File: src/rtl/mux_arb_pkg.sv
// Shared types and helpers for the round-robin mux arbiter.
package mux_arb_pkg;

  localparam int unsigned DefNumReq = 4;
  localparam int unsigned DefWidth  = 8;

  // Output register occupancy.
  typedef enum logic [0:0] {StIdle, StFull} arb_state_e;

  // Round-robin pointer increment with wrap at num.
  function automatic int unsigned ptr_inc(int unsigned ptr, int unsigned num);
    return (ptr == num - 1) ? 0 : ptr + 1;
  endfunction

endpackage

File: src/rtl/rr_mux_arbiter_if.sv
// Requester/sink bus for rr_mux_arbiter.
// With RR_MUX_ARBITER_LOCK_EN defined, a per-requester lock vector is added.
interface rr_mux_arbiter_if #(
  parameter int unsigned NUM_REQ = 4,
  parameter int unsigned WIDTH   = 8
);
  localparam int unsigned SEL_W = $clog2(NUM_REQ);

  logic [NUM_REQ-1:0]       req;
  logic [NUM_REQ*WIDTH-1:0] in_data;
  logic [NUM_REQ-1:0]       ack;
  logic                     out_valid;
  logic [WIDTH-1:0]         out_data;
  logic [SEL_W-1:0]         out_src;
  logic                     out_ready;
`ifdef RR_MUX_ARBITER_LOCK_EN
  logic [NUM_REQ-1:0]       lock;
`endif

  // Requesters and sink side.
  modport master (
    output req, in_data, out_ready,
    input  ack, out_valid, out_data, out_src
`ifdef RR_MUX_ARBITER_LOCK_EN
    , output lock
`endif
  );

  // Arbiter side.
  modport slave (
    input  req, in_data, out_ready,
    output ack, out_valid, out_data, out_src
`ifdef RR_MUX_ARBITER_LOCK_EN
    , input lock
`endif
  );

endinterface

File: src/rtl/rr_pick.sv
// Combinational round-robin search: first requester at or after rr_ptr, wrapping.
module rr_pick #(
  parameter int unsigned NUM_REQ = 4,
  localparam int unsigned SEL_W  = $clog2(NUM_REQ)
) (
  input  logic [NUM_REQ-1:0] req,
  input  logic [SEL_W-1:0]   rr_ptr,
  output logic [SEL_W-1:0]   pick,
  output logic               any_req
);

  logic [SEL_W:0]   idx;
  logic [SEL_W-1:0] cand;

  // Scan NUM_REQ positions starting at rr_ptr; keep the first hit.
  always_comb begin
    pick    = '0;
    any_req = 1'b0;
    idx     = '0;
    cand    = '0;
    for (int unsigned k = 0; k < NUM_REQ; k++) begin
      idx = {1'b0, rr_ptr} + (SEL_W + 1)'(k);
      if (idx >= (SEL_W + 1)'(NUM_REQ)) idx = idx - (SEL_W + 1)'(NUM_REQ);
      cand = idx[SEL_W-1:0];
      if (!any_req && req[cand]) begin
        pick    = cand;
        any_req = 1'b1;
      end
    end
  end

endmodule

File: src/rtl/rr_mux_arbiter.sv
// Round-robin arbiter driving a shared N-to-1 mux into a one-deep output register.
// Optional owner lock is enabled by defining RR_MUX_ARBITER_LOCK_EN.
module rr_mux_arbiter
  import mux_arb_pkg::*;
#(
  parameter int unsigned NUM_REQ = DefNumReq,
  parameter int unsigned WIDTH   = DefWidth,
  localparam int unsigned SEL_W  = $clog2(NUM_REQ)
) (
  input logic             clk,
  input logic             rst_n,
  rr_mux_arbiter_if.slave bus
);

  arb_state_e       state_q, state_d;
  logic [SEL_W-1:0] rr_ptr_q, rr_ptr_d;
  logic [WIDTH-1:0] out_data_q, out_data_d;
  logic [SEL_W-1:0] out_src_q, out_src_d;
  logic             out_valid_q, out_valid_d;

  logic [SEL_W-1:0] rr_idx, pick;
  logic             rr_any, any_req, can_load, load;
  logic [WIDTH-1:0] sel_data;

  rr_pick #(
    .NUM_REQ (NUM_REQ)
  ) u_pick (
    .req     (bus.req),
    .rr_ptr  (rr_ptr_q),
    .pick    (rr_idx),
    .any_req (rr_any)
  );

`ifdef RR_MUX_ARBITER_LOCK_EN
  logic             locked_q, locked_d;
  logic [SEL_W-1:0] owner_q, owner_d;

  // While locked only the owner may win; an idle owner stalls everyone.
  assign pick    = locked_q ? owner_q : rr_idx;
  assign any_req = locked_q ? bus.req[owner_q] : rr_any;
`else
  assign pick    = rr_idx;
  assign any_req = rr_any;
`endif

  assign can_load = (state_q == StIdle) || bus.out_ready;
  // rst_n gating keeps ack low while reset is asserted.
  assign load     = can_load && any_req && rst_n;

  // Data mux and one-hot ack for the current winner.
  always_comb begin
    sel_data = '0;
    bus.ack  = '0;
    for (int unsigned i = 0; i < NUM_REQ; i++) begin
      if (pick == SEL_W'(i)) begin
        sel_data   = bus.in_data[i*WIDTH +: WIDTH];
        bus.ack[i] = load;
      end
    end
  end

  // Next-state: capture on load, drain on idle load slot, otherwise hold.
  always_comb begin
    state_d     = state_q;
    rr_ptr_d    = rr_ptr_q;
    out_data_d  = out_data_q;
    out_src_d   = out_src_q;
    out_valid_d = out_valid_q;
`ifdef RR_MUX_ARBITER_LOCK_EN
    locked_d    = locked_q;
    owner_d     = owner_q;
`endif
    if (load) begin
      out_data_d  = sel_data;
      out_src_d   = pick;
      out_valid_d = 1'b1;
      state_d     = StFull;
`ifdef RR_MUX_ARBITER_LOCK_EN
      if (bus.lock[pick]) begin
        locked_d = 1'b1;
        owner_d  = pick;
      end else begin
        locked_d = 1'b0;
        rr_ptr_d = SEL_W'(ptr_inc(32'(pick), NUM_REQ));
      end
`else
      rr_ptr_d = SEL_W'(ptr_inc(32'(pick), NUM_REQ));
`endif
    end else if (can_load) begin
      out_valid_d = 1'b0;
      state_d     = StIdle;
    end
  end

  // State and output register.
  always_ff @(posedge clk or negedge rst_n) begin
    if (!rst_n) begin
      state_q     <= StIdle;
      rr_ptr_q    <= '0;
      out_data_q  <= '0;
      out_src_q   <= '0;
      out_valid_q <= 1'b0;
`ifdef RR_MUX_ARBITER_LOCK_EN
      locked_q    <= 1'b0;
      owner_q     <= '0;
`endif
    end else begin
      state_q     <= state_d;
      rr_ptr_q    <= rr_ptr_d;
      out_data_q  <= out_data_d;
      out_src_q   <= out_src_d;
      out_valid_q <= out_valid_d;
`ifdef RR_MUX_ARBITER_LOCK_EN
      locked_q    <= locked_d;
      owner_q     <= owner_d;
`endif
    end
  end

  assign bus.out_valid = out_valid_q;
  assign bus.out_data  = out_data_q;
  assign bus.out_src   = out_src_q;

endmodule
File: src/flat_wrapper.sv
// flat-port wrapper written by rule: the top's interface ports become plain ports
module rr_mux_arbiter_flat import mux_arb_pkg::*;
#(
  parameter int unsigned NUM_REQ = DefNumReq,
  parameter int unsigned WIDTH   = DefWidth,
  localparam int unsigned SEL_W  = $clog2(NUM_REQ)
)
  (clk, rst_n, bus_req, bus_in_data, bus_out_ready, bus_ack, bus_out_valid, bus_out_data, bus_out_src);
  rr_mux_arbiter_if #(.NUM_REQ(NUM_REQ), .WIDTH(WIDTH)) bus_i ();
  input logic clk;
  input logic rst_n;
  input wire logic [$bits(bus_i.req)-1:0] bus_req;
  input wire logic [$bits(bus_i.in_data)-1:0] bus_in_data;
  input wire logic [$bits(bus_i.out_ready)-1:0] bus_out_ready;
  output wire logic [$bits(bus_i.ack)-1:0] bus_ack;
  output wire logic [$bits(bus_i.out_valid)-1:0] bus_out_valid;
  output wire logic [$bits(bus_i.out_data)-1:0] bus_out_data;
  output wire logic [$bits(bus_i.out_src)-1:0] bus_out_src;
  assign bus_i.req = bus_req;
  assign bus_i.in_data = bus_in_data;
  assign bus_i.out_ready = bus_out_ready;
  assign bus_ack = bus_i.ack;
  assign bus_out_valid = bus_i.out_valid;
  assign bus_out_data = bus_i.out_data;
  assign bus_out_src = bus_i.out_src;
  rr_mux_arbiter #(.NUM_REQ(NUM_REQ), .WIDTH(WIDTH)) u_core (.clk(clk), .rst_n(rst_n), .bus(bus_i));
endmodule
File: config.mk
export PLATFORM = asap7
export DESIGN_NAME = rr_mux_arbiter_flat
export DESIGN_NICKNAME = d
export VERILOG_FILES = /design/src/rtl/mux_arb_pkg.sv /design/src/rtl/rr_mux_arbiter_if.sv /design/src/rtl/rr_pick.sv /design/src/rtl/rr_mux_arbiter.sv /design/src/flat_wrapper.sv
export SDC_FILE = /design/constraint.sdc
export NUM_CORES = 1
export LEC_CHECK = 0
export ABC_AREA = 1
export BUFFER_PORTS_ARGS = -buffer_cell BUFx3_ASAP7_75t_R
export CAP_MARGIN = 20
export CORE_UTILIZATION = 50
export CORNER = WC
export DETAILED_ROUTE_END_ITERATION = 12
export GPL_TIMING_DRIVEN = 0
export PLACE_DENSITY = 0.75
export SETUP_SLACK_MARGIN = 10.0
export SLEW_MARGIN = 10
export SYNTH_ARGS = -nofsm -noshare
export SYNTH_HDL_FRONTEND = slang
export SYNTH_SLANG_ARGS = --single-unit
File: constraint.sdc
# times in ps, capacitances in fF
create_clock -name clk -period 1640 [get_ports clk]
set_clock_uncertainty 20 [all_clocks]
set_input_delay 164 -clock clk [delete_from_list [all_inputs] [get_ports clk]]
set_output_delay 164 -clock clk [all_outputs]
set_load 1 [all_outputs]
Word-level counts from Yosys, hierarchy flattened:

Index checks and enable logic that the tools add are counted.
W data, S select, Z words.

* logic and storage cells: 66
* output and inout port bits: 15
* register bits after elaboration: 13
* input bits: 39

* magnitude comparators: 8
* reduce and logical (&&, ||, !) cells: 11
* $add $sub $neg: 8
* equality and inequality tests: 3
* muxes and demuxes: 31
* bitwise logic cells: 1

Operators with widths (number)
* $mux W8: 4
* $mux W2: 9
* $mux W1: 14
* $lt A2 B3 Y1 const B: 4
* $ge A3 B3 Y1 const B: 3
* $bmux W1 S2: 4
* $sub A2 B1 Y2 const B: 4
* $add A2 B2 Y3 const B: 2
* $logic_and A1 B1 Y1: 5
* $eq A2 B2 Y1 const B: 2
* $add A2 B1 Y3 const B: 1
* $ge A2 B3 Y1 const B: 1
* $logic_not A1 Y1: 3
* $add A2 B1 Y2 const B: 1
* $eq A2 B1 Y1 const B: 1
* $logic_not A2 Y1: 1
* $reduce_bool A2 Y1: 1
* $logic_or A1 B1 Y1: 1
* $not A1 Y1: 1

Logic depth before layout (Yosys ltp):

Gate-level depths: netlist of run 1.

* depth after elaboration: 19
* mapped depth: 15
* depth with buffers taken out: 12

Cells and area by module:

A second synthesis of run 1 with hierarchy kept.

* cells, all modules: 185
* area, all modules: 21.724 µm²

Modules (own cells, without submodules)
* rr_mux_arbiter: area each 15.907 µm², instances 1, seq. area each 4.928 µm², cells an instance 128
* rr_pick: area each 5.817 µm², instances 1, seq. area each 0.000 µm², cells an instance 57

Least setup slack after synthesis of run 1:

OpenSTA, ideal clock, no wires.

* path kind: register to output
* from: reg u_core.rr_ptr_q[0]
* to: out bus_ack[3]
* data required time: 1456.0 ps
* path slack: 982.0 ps
* buffers on the path: 3
* data arrival time: 474.0 ps
* cell stages (with the launch flop): 13
* path through: DFFASRHQNx1 -> BUFx12f -> BUFx12f -> NOR2x1 -> INVx1 -> NAND2x1 -> NOR2x1 -> OAI21x1 -> INVx1 -> OAI21x1 -> BUFx6f -> NOR2x1 -> AND2x2

* cells in the longest elaborated chain, start to end: 17
* elaborated cells on any way between the ends: 41
* classes of those cells: add/sub: 7; order compare: 4; eq/ne: 1; mux: 21; reduce/logical: 8

Ends and longest elaborated chain
* start: declaration: RTL line rr_mux_arbiter.sv:16 `logic [SEL_W-1:0] rr_ptr_q, rr_ptr_d;`
* start signal: assignment: RTL line rr_mux_arbiter.sv:109 `rr_ptr_q <= rr_ptr_d;`
* parallel branches: the longest is 16 deep, another holds $add A2 B1 Y3
* $mux W1 *: RTL line rr_mux_arbiter.sv:55 `if (pick == SEL_W'(i)) begin`
* end: declaration: RTL line flat_wrapper.sv:15 `output wire logic [$bits(bus_i.ack)-1:0] bus_ack;`

Mark *: on every way between the ends. The select of a mux whose other input is x is not followed.

Final worst setup path of run 1:

Ends and elaborated chain as after synthesis.

==> results of run 1 <==
-- routing by layer --
metal  GRT usage (%)  vias up  routed length [um]
M4              1.60       34                  43
M5              3.52        0                  34
M3              14.2       94                 202
M2              17.5      869                 165
M6                 0        0                   0
M7                 0        -                   0
M1                 -      736                   -
-- layout make-up --
| cell class | count | area [um2] |
|---|---|---|
| tie cells | 13 | 0.569 |
| multi-input cells | 139 | 15.4 |
| inverters | 34 | 1.60 |
| plain buffers | 8 | 1.41 |
| flip-flops and latches | 13 | 4.93 |
| fillers | 299 | 15.6 |
| well taps | 50 | 1.46 |
| repair buffers | 53 | 4.64 |
| clock buffers | 4 | 0.292 |
-- worst max-delay path: stages, from the launching register on --
cell and delay [ps]:
DFFASRHQNx1_ASAP7_75t_R 108, BUFx12f_ASAP7_75t_R 42, BUFx12f_ASAP7_75t_R 33, NOR2x1_ASAP7_75t_R 25
INVx1_ASAP7_75t_R 18, NAND2x1_ASAP7_75t_R 27, NOR2x1_ASAP7_75t_R 24, OAI21x1_ASAP7_75t_R 36
INVx1_ASAP7_75t_R 23, OAI21x1_ASAP7_75t_R 53, BUFx6f_ASAP7_75t_R 53, NOR2x1_ASAP7_75t_R 30
AND2x2_ASAP7_75t_R 41, BUFx3_ASAP7_75t_R 27
-- through the flow --
stage | setup WS, ps | std cells
after detailed placement | 894 | 310
final | 846 | 314
after global placement | 896 | 310
after global routing | 816 | 314
after CTS | 844 | 314
after floorplan | 982 | 207
-- Yosys cell counts --
cell | count | area (um2)
NOR3x1_ASAP7_75t_R | 14 | 2.25
AO21x1_ASAP7_75t_R | 3 | 0.262
BUFx2_ASAP7_75t_R | 1 | 0.0729
DFFASRHQNx1_ASAP7_75t_R | 13 | 4.93
NOR2x1_ASAP7_75t_R | 31 | 2.71
BUFx12f_ASAP7_75t_R | 3 | 0.787
OAI21x1_ASAP7_75t_R | 9 | 1.05
TIEHIx1_ASAP7_75t_R | 1 | 0.0437
AOI21x1_ASAP7_75t_R | 20 | 2.33
INVx1_ASAP7_75t_R | 32 | 1.40
NOR2x2_ASAP7_75t_R | 2 | 0.292
OA21x2_ASAP7_75t_R | 4 | 0.408
NAND3x1_ASAP7_75t_R | 12 | 1.92
XNOR2x2_ASAP7_75t_R | 1 | 0.160
AND2x2_ASAP7_75t_R | 3 | 0.262
NAND2x1_ASAP7_75t_R | 28 | 2.45
NAND2x2_ASAP7_75t_R | 3 | 0.437
INVx2_ASAP7_75t_R | 1 | 0.0583
XOR2x2_ASAP7_75t_R | 1 | 0.160
INVx8_ASAP7_75t_R | 1 | 0.146
OR3x1_ASAP7_75t_R | 1 | 0.0875
BUFx6f_ASAP7_75t_R | 3 | 0.437
AND3x1_ASAP7_75t_R | 7 | 0.612
BUFx4f_ASAP7_75t_R | 1 | 0.117
-- worst min-delay path by stage --
stage / to / start / cells after the start / slack [ps]
CTS: u_core.state_q / u_core.state_q / 1 / 68
finish: u_core.state_q / u_core.state_q / 1 / 67
global placement: u_core.state_q / u_core.state_q / 1 / 68
detailed placement: u_core.state_q / u_core.state_q / 1 / 69
floorplan: u_core.state_q / u_core.state_q / 1 / 64
global route: u_core.state_q / u_core.state_q / 1 / 71
-- logic make-up after synthesis --
family / share of synthesized area [%]
compound gates: 17.3
xor+xnor: 1.37
buf+inv: 12.9
flops: 21.1
other cells: 0.187
simple gates: 47.1
-- flip-flops by register name, indices dropped and copies added, names as in the netlist --
name                 cells
u_core.bus.out_data      8
u_core.bus.out_src       2
u_core.rr_ptr_q          2
u_core.state_q           1
==> results.cfg, run 1 <==
[finish]
insertedDiodeCount = 0
finalNetCount = 304
final_core_util_pct = 66.0
share_of_post_route_cells_with_drive_strength_above_1_pct = 30.7
finalInstanceArea_um2 = 30.3
mostFrequentLayoutCell = BUFx3_ASAP7_75t_R
mostFrequentLayoutCells = BUFx3_ASAP7_75t_R, INVx1_ASAP7_75t_R, NOR2x1_ASAP7_75t_R
syn2layout_area_growth_pct = 29.6

[cts]
cts_inserted_buffers = 3
post_cts_hold_buffer_count = 0
clk_latency_ps = 60
clkSinkCount = 13
cts_repair_resize_count = 0
cts-root-buf = BUFx2_ASAP7_75t_R
cts_setup_buffers = 0
clock_path_buffers = 2
clock_tree.htree_level_count = 1
tritoncts = built
cts.clk_slew.worst_paths_ps = 35

[critical_path]
worstSetupEndpoint = bus_ack[3]
critPathArrivalTime_ps = 610
worst-path-max-fanout = 10
critPathCaptureType = output port
worst_setup_path_start_kind = flop
critical_path_class = flop to output port
reg2reg_to = u_core.bus.out_data[4]
r2r.worst_path.cells = 12
timing.critical_path.from = u_core.rr_ptr_q[0]
timing.rr.start = u_core.rr_ptr_q[0]
setup.reg_to_reg.worst_slack_ps = 1054
crit_required_ps = 1456

[grt]
overflow = 0
number_of_global_route_vias_before_repair = 1628
grtUsageTotal_pct = 7.55
grt_start_max_net_pins = 15
grt_first_pass_wirelength_um = 755

[sta]
final_max_slew_viol_count = 0
worst_hold_slack_ps = 67.2
report.final.setup_viol = 0
timing.setup.tns_ps = 0
max_freq_mhz = 1260
final-hold-violation-count = 0
worst-slew-pin-transition_ps = 134
timing.final.crit_share_pct = 48.4
final.min_clock_period_ps = 794
rsz0062_at_grt = no
relSlewSlack_pct = 58.1

[drt]
ant_nets = 0
routed_wirelength_um = 446
viasPerCell = 5.52
route.detailed.drc = 0
drtPass1Iterations = 3
post_drt_wl_per_cell_um = 1.42
vias = 1733
initial_detailed_routing_violation_count = 33

[floorplan]
fp.dieH_um = 8.84
fp.coreArea_um2 = 45.9
num_rows = 25
die_w_um = 8.84
initial_core_util_pct = 50.9
io_pins = 54
fp.dieArea_um2 = 78.1

[placed_design]
place_hpwl_um = 395
gp_routability_congestion = 0.501
placedInstanceArea_um2 = 30.0
buffer_ports.inserted = 53

[logic_synthesis]
synth_warnings = 1
syn_area_per_cell_um2 = 0.120
postSynthRegisterBits = 13
synth.cell_area_um2 = 23.4
syn-instance-count = 195
ys_seq_area_share_pct = 21.1
synth_cell_type_count = 24

[outcome]
outcome = finished, final reports clean

[worst_hold_path]
hold_path_class = flop to flop

[flow_run]
maxCapViolations = 0
Power of run 1 is not shown: default switching activity piles up to over one toggle a cycle in this logic, so the estimate is an artifact.
==> run 2, diff against run 1 <==
--- a/config.mk
+++ b/config.mk
@@ -5,14 +5,14 @@
 export SDC_FILE = /design/constraint.sdc
 export NUM_CORES = 1
 export LEC_CHECK = 0
-export ABC_AREA = 1
+export ABC_AREA = 0
 export BUFFER_PORTS_ARGS = -buffer_cell BUFx3_ASAP7_75t_R
 export CAP_MARGIN = 20
-export CORE_UTILIZATION = 50
+export CORE_UTILIZATION = 48
 export CORNER = WC
 export DETAILED_ROUTE_END_ITERATION = 12
 export GPL_TIMING_DRIVEN = 0
-export PLACE_DENSITY = 0.75
+export PLACE_DENSITY = 0.78
 export SETUP_SLACK_MARGIN = 10.0
 export SLEW_MARGIN = 10
 export SYNTH_ARGS = -nofsm -noshare
==> constraint.sdc (replaced) <==
# times in ps, capacitances in fF
create_clock -name clk -period 755 [get_ports clk]
set_clock_uncertainty 20 [all_clocks]
set_input_delay 75.5 -clock clk [delete_from_list [all_inputs] [get_ports clk]]
set_output_delay 75.5 -clock clk [all_outputs]
set_load 1 [all_outputs]
==> results.cfg, run 2 <==
[sta]
final_max_slew_viol_count = 0
max_freq_mhz = 1830
relSlewSlack_pct = 62.5
final-hold-violation-count = 0
final.min_clock_period_ps = 547
report.final.setup_viol = 0
worst-slew-pin-transition_ps = 120
timing.setup.tns_ps = 0
timing.final.crit_share_pct = 72.5
rsz0062_at_grt = no

[drt]
route.detailed.drc = 0
vias = 1466
drtPass1Iterations = 2
post_drt_wl_per_cell_um = 1.75
route.m4.wl_um = 50
viasPerCell = 6.32
routed_wirelength_um = 405
ant_nets = 0
route.layer.m2.wl_um = 137
initial_detailed_routing_violation_count = 39
m3WireLength_um = 189

[cts]
cts-root-buf = BUFx2_ASAP7_75t_R
cts_repair_resize_count = 0
cts_setup_buffers = 0
clock_path_buffers = 2
clkSinkCount = 13
clk_latency_ps = 61
cts_inserted_buffers = 3
tritoncts = built
clock_tree.htree_level_count = 1
cts.clk_slew.worst_paths_ps = 38

[logic_synthesis]
ys_seq_area_share_pct = 33.5
synth_top_flop_cell = DFFASRHQNx1_ASAP7_75t_R
synth_top_cells_by_area = DFFASRHQNx1_ASAP7_75t_R, AND3x1_ASAP7_75t_R, OR4x1_ASAP7_75t_R
post_synth_top_area_share_pct = 33.5
syn-instance-count = 122
synth.largest_area_cell = DFFASRHQNx1_ASAP7_75t_R
synth_cell_type_count = 22
synthMostInstantiatedCell = AND3x1_ASAP7_75t_R
synth_warnings = 1
postSynthRegisterBits = 13
syn_area_per_cell_um2 = 0.121
synth_common_cells = AND3x1_ASAP7_75t_R, INVx1_ASAP7_75t_R, DFFASRHQNx1_ASAP7_75t_R
synth.cell_area_um2 = 14.7
synth_async_sr_flop_share_pct = 100

[finish]
n_fill_cell = 174
final_core_util_pct = 72.0
finalNetCount = 232
mostFrequentLayoutCells = BUFx3_ASAP7_75t_R, AND3x1_ASAP7_75t_R, INVx1_ASAP7_75t_R
finalInstanceArea_um2 = 21.4
mostFrequentLayoutCell = BUFx3_ASAP7_75t_R
share_of_post_route_cells_with_drive_strength_above_1_pct = 44.8
largest_register_ffs = 8
insertedDiodeCount = 0
syn2layout_area_growth_pct = 45.4

[critical_path]
critPathCaptureType = output port
critical_path_class = flop to output port
reg2reg_to = u_core.bus.out_data[2]
worst_setup_path_start_kind = flop
critPathArrivalTime_ps = 452
worst-path-max-fanout = 10
setup.reg_to_reg.worst_slack_ps = 291
crit_required_ps = 660
r2r.worst_path.cells = 7
timing.rr.start = u_core.rr_ptr_q[0]

[flow_run]
maxCapViolations = 0

[placed_design]
buffer_ports.inserted = 53
placedInstanceArea_um2 = 21.1
gp_routability_congestion = 0.482
place_hpwl_um = 303

[grt]
grt_first_pass_wirelength_um = 658
overflow = 0
grtUsageTotal_pct = 8.86
number_of_global_route_vias_before_repair = 1467
grt_start_max_net_pins = 15

[floorplan]
num_rows = 20
initial_core_util_pct = 49.5
fp.dieH_um = 7.54
fp.coreArea_um2 = 29.7
die_w_um = 7.54
fp.dieArea_um2 = 56.8
io_pins = 54

[pwr]
irDropWorstVdd_mv = 2.73
power_leakage_uw = 0.237
power_per_cell_area_nw_per_um2 = 5040

[worst_hold_path]
hold_path_class = input pin to async pin

[outcome]
outcome = finished, final reports clean
run 2: cell families after synthesis:
| logic type | after synthesis | share of synthesized area [%] |
|---|---|---|
| other cells | 1 | 0.297 |
| buf+inv | 25 | 12.0 |
| simple gates | 59 | 35.9 |
| xor+xnor | 1 | 1.09 |
| compound gates | 23 | 17.2 |
| flops | 13 | 33.5 |
run 2: per-layer routing:
| layer | GRT usage (%) | up-vias | share of wire [%] |
|---|---|---|---|
| M5 | 4.11 | 0 | 7.2 |
| M7 | 0 | - | 0 |
| M1 | - | 549 | - |
| M4 | 3.09 | 31 | 12 |
| M3 | 17.5 | 129 | 47 |
| M6 | 0 | 0 | 0 |
| M2 | 18.8 | 757 | 34 |
run 2: layout make-up:
class,count,area [um2],area share [%]
inverter,16,0.729,3.40
tie,13,0.569,2.65
buffer,9,1.04,4.83
multi-input combinational,83,7.99,37.3
tap,40,1.17,5.45
clock buffer,4,0.292,1.36
timing repair buffer,54,4.71,22.0
sequential,13,4.93,23.0
run 2: critical path, cell delays in order (launching register included):
cell                     delay [ps]
DFFASRHQNx1_ASAP7_75t_R         119
NAND2x1_ASAP7_75t_R              22
OA211x2_ASAP7_75t_R              59
OAI22x1_ASAP7_75t_R              63
BUFx4f_ASAP7_75t_R               59
AND3x1_ASAP7_75t_R               40
BUFx3_ASAP7_75t_R                27
run 2: power breakdown:
group | switching (uW) | internal (uW) | total (uW)
combinational | 29.4 | 38.9 | 68.5
sequential | 5.28 | 24.4 | 29.7
clock | 5.48 | 4.18 | 9.67
run 2: repair_timing:
action                                  in CTS  in global routing
hold buffers                                 1                  0
endpoints found under the setup margin       0                  0
endpoints found under the hold margin       13                  0
run 2: metrics by stage:
step	hold WS, ps	cells	worst slack, ps	total power [uW]
floorplan	27.3	134	334	79.0
global placement	61.8	227	282	97.7
detailed placement	62.7	227	281	98.3
CTS	9.59	232	210	108
global route	8.57	232	192	112
finish	10.1	232	208	108
run 2: worst max-delay path by stage:
| stage | depth (start not counted) | end | start | slack, ps |
|---|---|---|---|---|
| floorplan | 7 | u_core.bus.out_data[0] | u_core.rr_ptr_q[0] | 334 |
| global placement | 8 | bus_ack[2] | bus_req[3] | 282 |
| detailed placement | 8 | bus_ack[1] | bus_req[3] | 281 |
| CTS | 6 | bus_ack[2] | u_core.rr_ptr_q[0] | 210 |
| global route | 6 | bus_ack[0] | u_core.rr_ptr_q[0] | 192 |
| finish | 6 | bus_ack[2] | u_core.rr_ptr_q[0] | 208 |
Note: power is estimated with default switching activity, not from simulation.
==> run 3, diff against run 2 <==
--- a/config.mk
+++ b/config.mk
@@ -8,11 +8,11 @@
 export ABC_AREA = 0
 export BUFFER_PORTS_ARGS = -buffer_cell BUFx3_ASAP7_75t_R
 export CAP_MARGIN = 20
-export CORE_UTILIZATION = 48
+export CORE_UTILIZATION = 43
 export CORNER = WC
 export DETAILED_ROUTE_END_ITERATION = 12
 export GPL_TIMING_DRIVEN = 0
-export PLACE_DENSITY = 0.78
+export PLACE_DENSITY = 0.74
 export SETUP_SLACK_MARGIN = 10.0
 export SLEW_MARGIN = 10
 export SYNTH_ARGS = -nofsm -noshare
==> constraint.sdc (replaced) <==
# times in ps, capacitances in fF
create_clock -name clk -period 476 [get_ports clk]
set_clock_uncertainty 20 [all_clocks]
set_input_delay 47.6 -clock clk [delete_from_list [all_inputs] [get_ports clk]]
set_output_delay 47.6 -clock clk [all_outputs]
set_load 1 [all_outputs]
==> results.cfg, run 3 (synthesized netlist as in run 2, its figures left out) <==
[critical_path]
worst_setup_path_start_kind = flop
critical_path_class = flop to output port
crit_required_ps = 408
critPathBufInv = 2
worst-path-max-fanout = 5
critPathArrivalTime_ps = 395
critical_path.top_delay_family = flip-flops
timing.critical_path.cells = NAND2x1, OA211x2, OA22x2, BUFx6f, AND3x1, BUFx3
critPathCaptureType = output port
slowest_stage = DFFASRHQNx1_ASAP7_75t_R
critPathMaxStageDelay_ps = 123

[cts]
clock_tree.htree_level_count = 1
clkSinkCount = 13
cts.clk_slew.worst_paths_ps = 37
cts-root-buf = BUFx2_ASAP7_75t_R
clk_latency_ps = 61
cts_inserted_buffers = 3
clock_path_buffers = 2
tritoncts = built

[grt]
grt_start_max_net_pins = 14
grtUsageTotal_pct = 7.85
overflow = 0
number_of_global_route_vias_before_repair = 1414
grt_first_pass_wirelength_um = 613

[finish]
mostFrequentLayoutCells = BUFx3_ASAP7_75t_R, AND3x1_ASAP7_75t_R, BUFx2_ASAP7_75t_R
mostFrequentLayoutCell = BUFx3_ASAP7_75t_R
final_core_util_pct = 68.4
largest_register_ffs = 8
syn2layout_area_growth_pct = 52.3
share_of_post_route_cells_with_drive_strength_above_1_pct = 48.3
insertedDiodeCount = 0
finalInstanceArea_um2 = 22.4
finalNetCount = 245

[sta]
rsz0062_at_grt = yes
worst-slew-pin-transition_ps = 86.2
final.min_clock_period_ps = 463
report.final.setup_viol = 0
max_freq_mhz = 2160
worst_hold_slack_ps = 10.2
final_max_slew_viol_count = 0
timing.final.crit_share_pct = 97.2
final-hold-violation-count = 0
relSlewSlack_pct = 73.1
timing.setup.tns_ps = 0

[drt]
drtPass1Iterations = 2
ant_nets = 0
vias = 1435
post_drt_wl_per_cell_um = 1.57
routed_wirelength_um = 387
route.detailed.drc = 0
viasPerCell = 5.81
initial_detailed_routing_violation_count = 14

[placed_design]
place_hpwl_um = 304
gp_routability_congestion = 0.503
buffer_ports.inserted = 53
placedInstanceArea_um2 = 21.1

[outcome]
outcome = finished, final reports clean

[flow_run]
maxCapViolations = 0

[floorplan]
fp.coreArea_um2 = 32.8
initial_core_util_pct = 44.9
num_rows = 21
die_w_um = 7.85
fp.dieH_um = 7.85
io_pins = 54
fp.dieArea_um2 = 61.7

[pwr]
irDropWorstVdd_mv = 5.17
power_leakage_uw = 0.251
power_per_cell_area_nw_per_um2 = 8000
p_total_uw = 179

[worst_hold_path]
hold_path_class = input pin to async pin
[run 3: cell types whose count changed in the layout (fill, tap and decap cells not counted)]
cell	change
BUFx2_ASAP7_75t_R	+11
BUFx3_ASAP7_75t_R	+3
BUFx4f_ASAP7_75t_R	-1
[run 3: repair_timing]
item	CTS	global route
setup buffers	9	3
hold buffers	3	0
gates resized for setup	2	0
endpoints found under the hold margin	14	0
setup endpoints to repair	8	7
cloned	0	0
pin swaps	4	3
[run 3: cell type report]
class                           instances  area, um2
Fill cell                             204       10.3
Multi-Input combinational cell         83       7.99
Timing Repair Buffer                   68       5.77
Sequential cell                        13       4.93
Tap cell                               42       1.22
Buffer                                  8      0.919
Inverter                               16      0.729
Tie cell                               13      0.569
Clock buffer                            4      0.292
[run 3: final timing paths]
| path | startpoint | to | slack (ps) | depth (start not counted) |
|---|---|---|---|---|
| min in group clk | bus_out_ready | u_core.state_q | 18 | 4 |
| setup reg to reg | u_core.rr_ptr_q[0] | u_core.bus.out_data[4] | 19 | 8 |
| setup / recovery | u_core.rr_ptr_q[0] | bus_ack[3] | 13 | 6 |
| max in group asynchronous | rst_n | u_core.bus.out_data[2] | 393 | 3 |
| hold reg to reg | u_core.bus.out_src[0] | u_core.bus.out_src[0] | 62 | 1 |
| hold / removal | rst_n | u_core.state_q | 10 | 3 |
[run 3: where the power goes]
part           leakage, uW  internal, uW  switching (uW)  total (uW)
logic                0.216          69.0            48.3         118
registers           0.0308          38.7            8.71        47.4
clock network      0.00377          6.62            7.72        14.3
[run 3: routing by layer]
metal	wire length (um)	up-vias	GRT usage, %
M1	-	575	-
M2	127	716	16.7
M3	176	103	15.2
M4	41	41	1.88
M5	42	0	4.97
M6	0	0	0
M7	0	-	0
[run 3: worst min-delay path, stage by stage]
cell and delay (ps):
BUFx2_ASAP7_75t_R 19, BUFx3_ASAP7_75t_R 22, BUFx2_ASAP7_75t_R 51
[run 3: metrics by stage]
stage | setup slack (ps) | std cells
2_1_floorplan | 54.9 | 134
3_3_place_gp | 21.9 | 229
3_5_place_dp | 17.9 | 229
4_1_cts | 12.3 | 245
5_1_grt | 4.22 | 247
6_report | 13.1 | 247
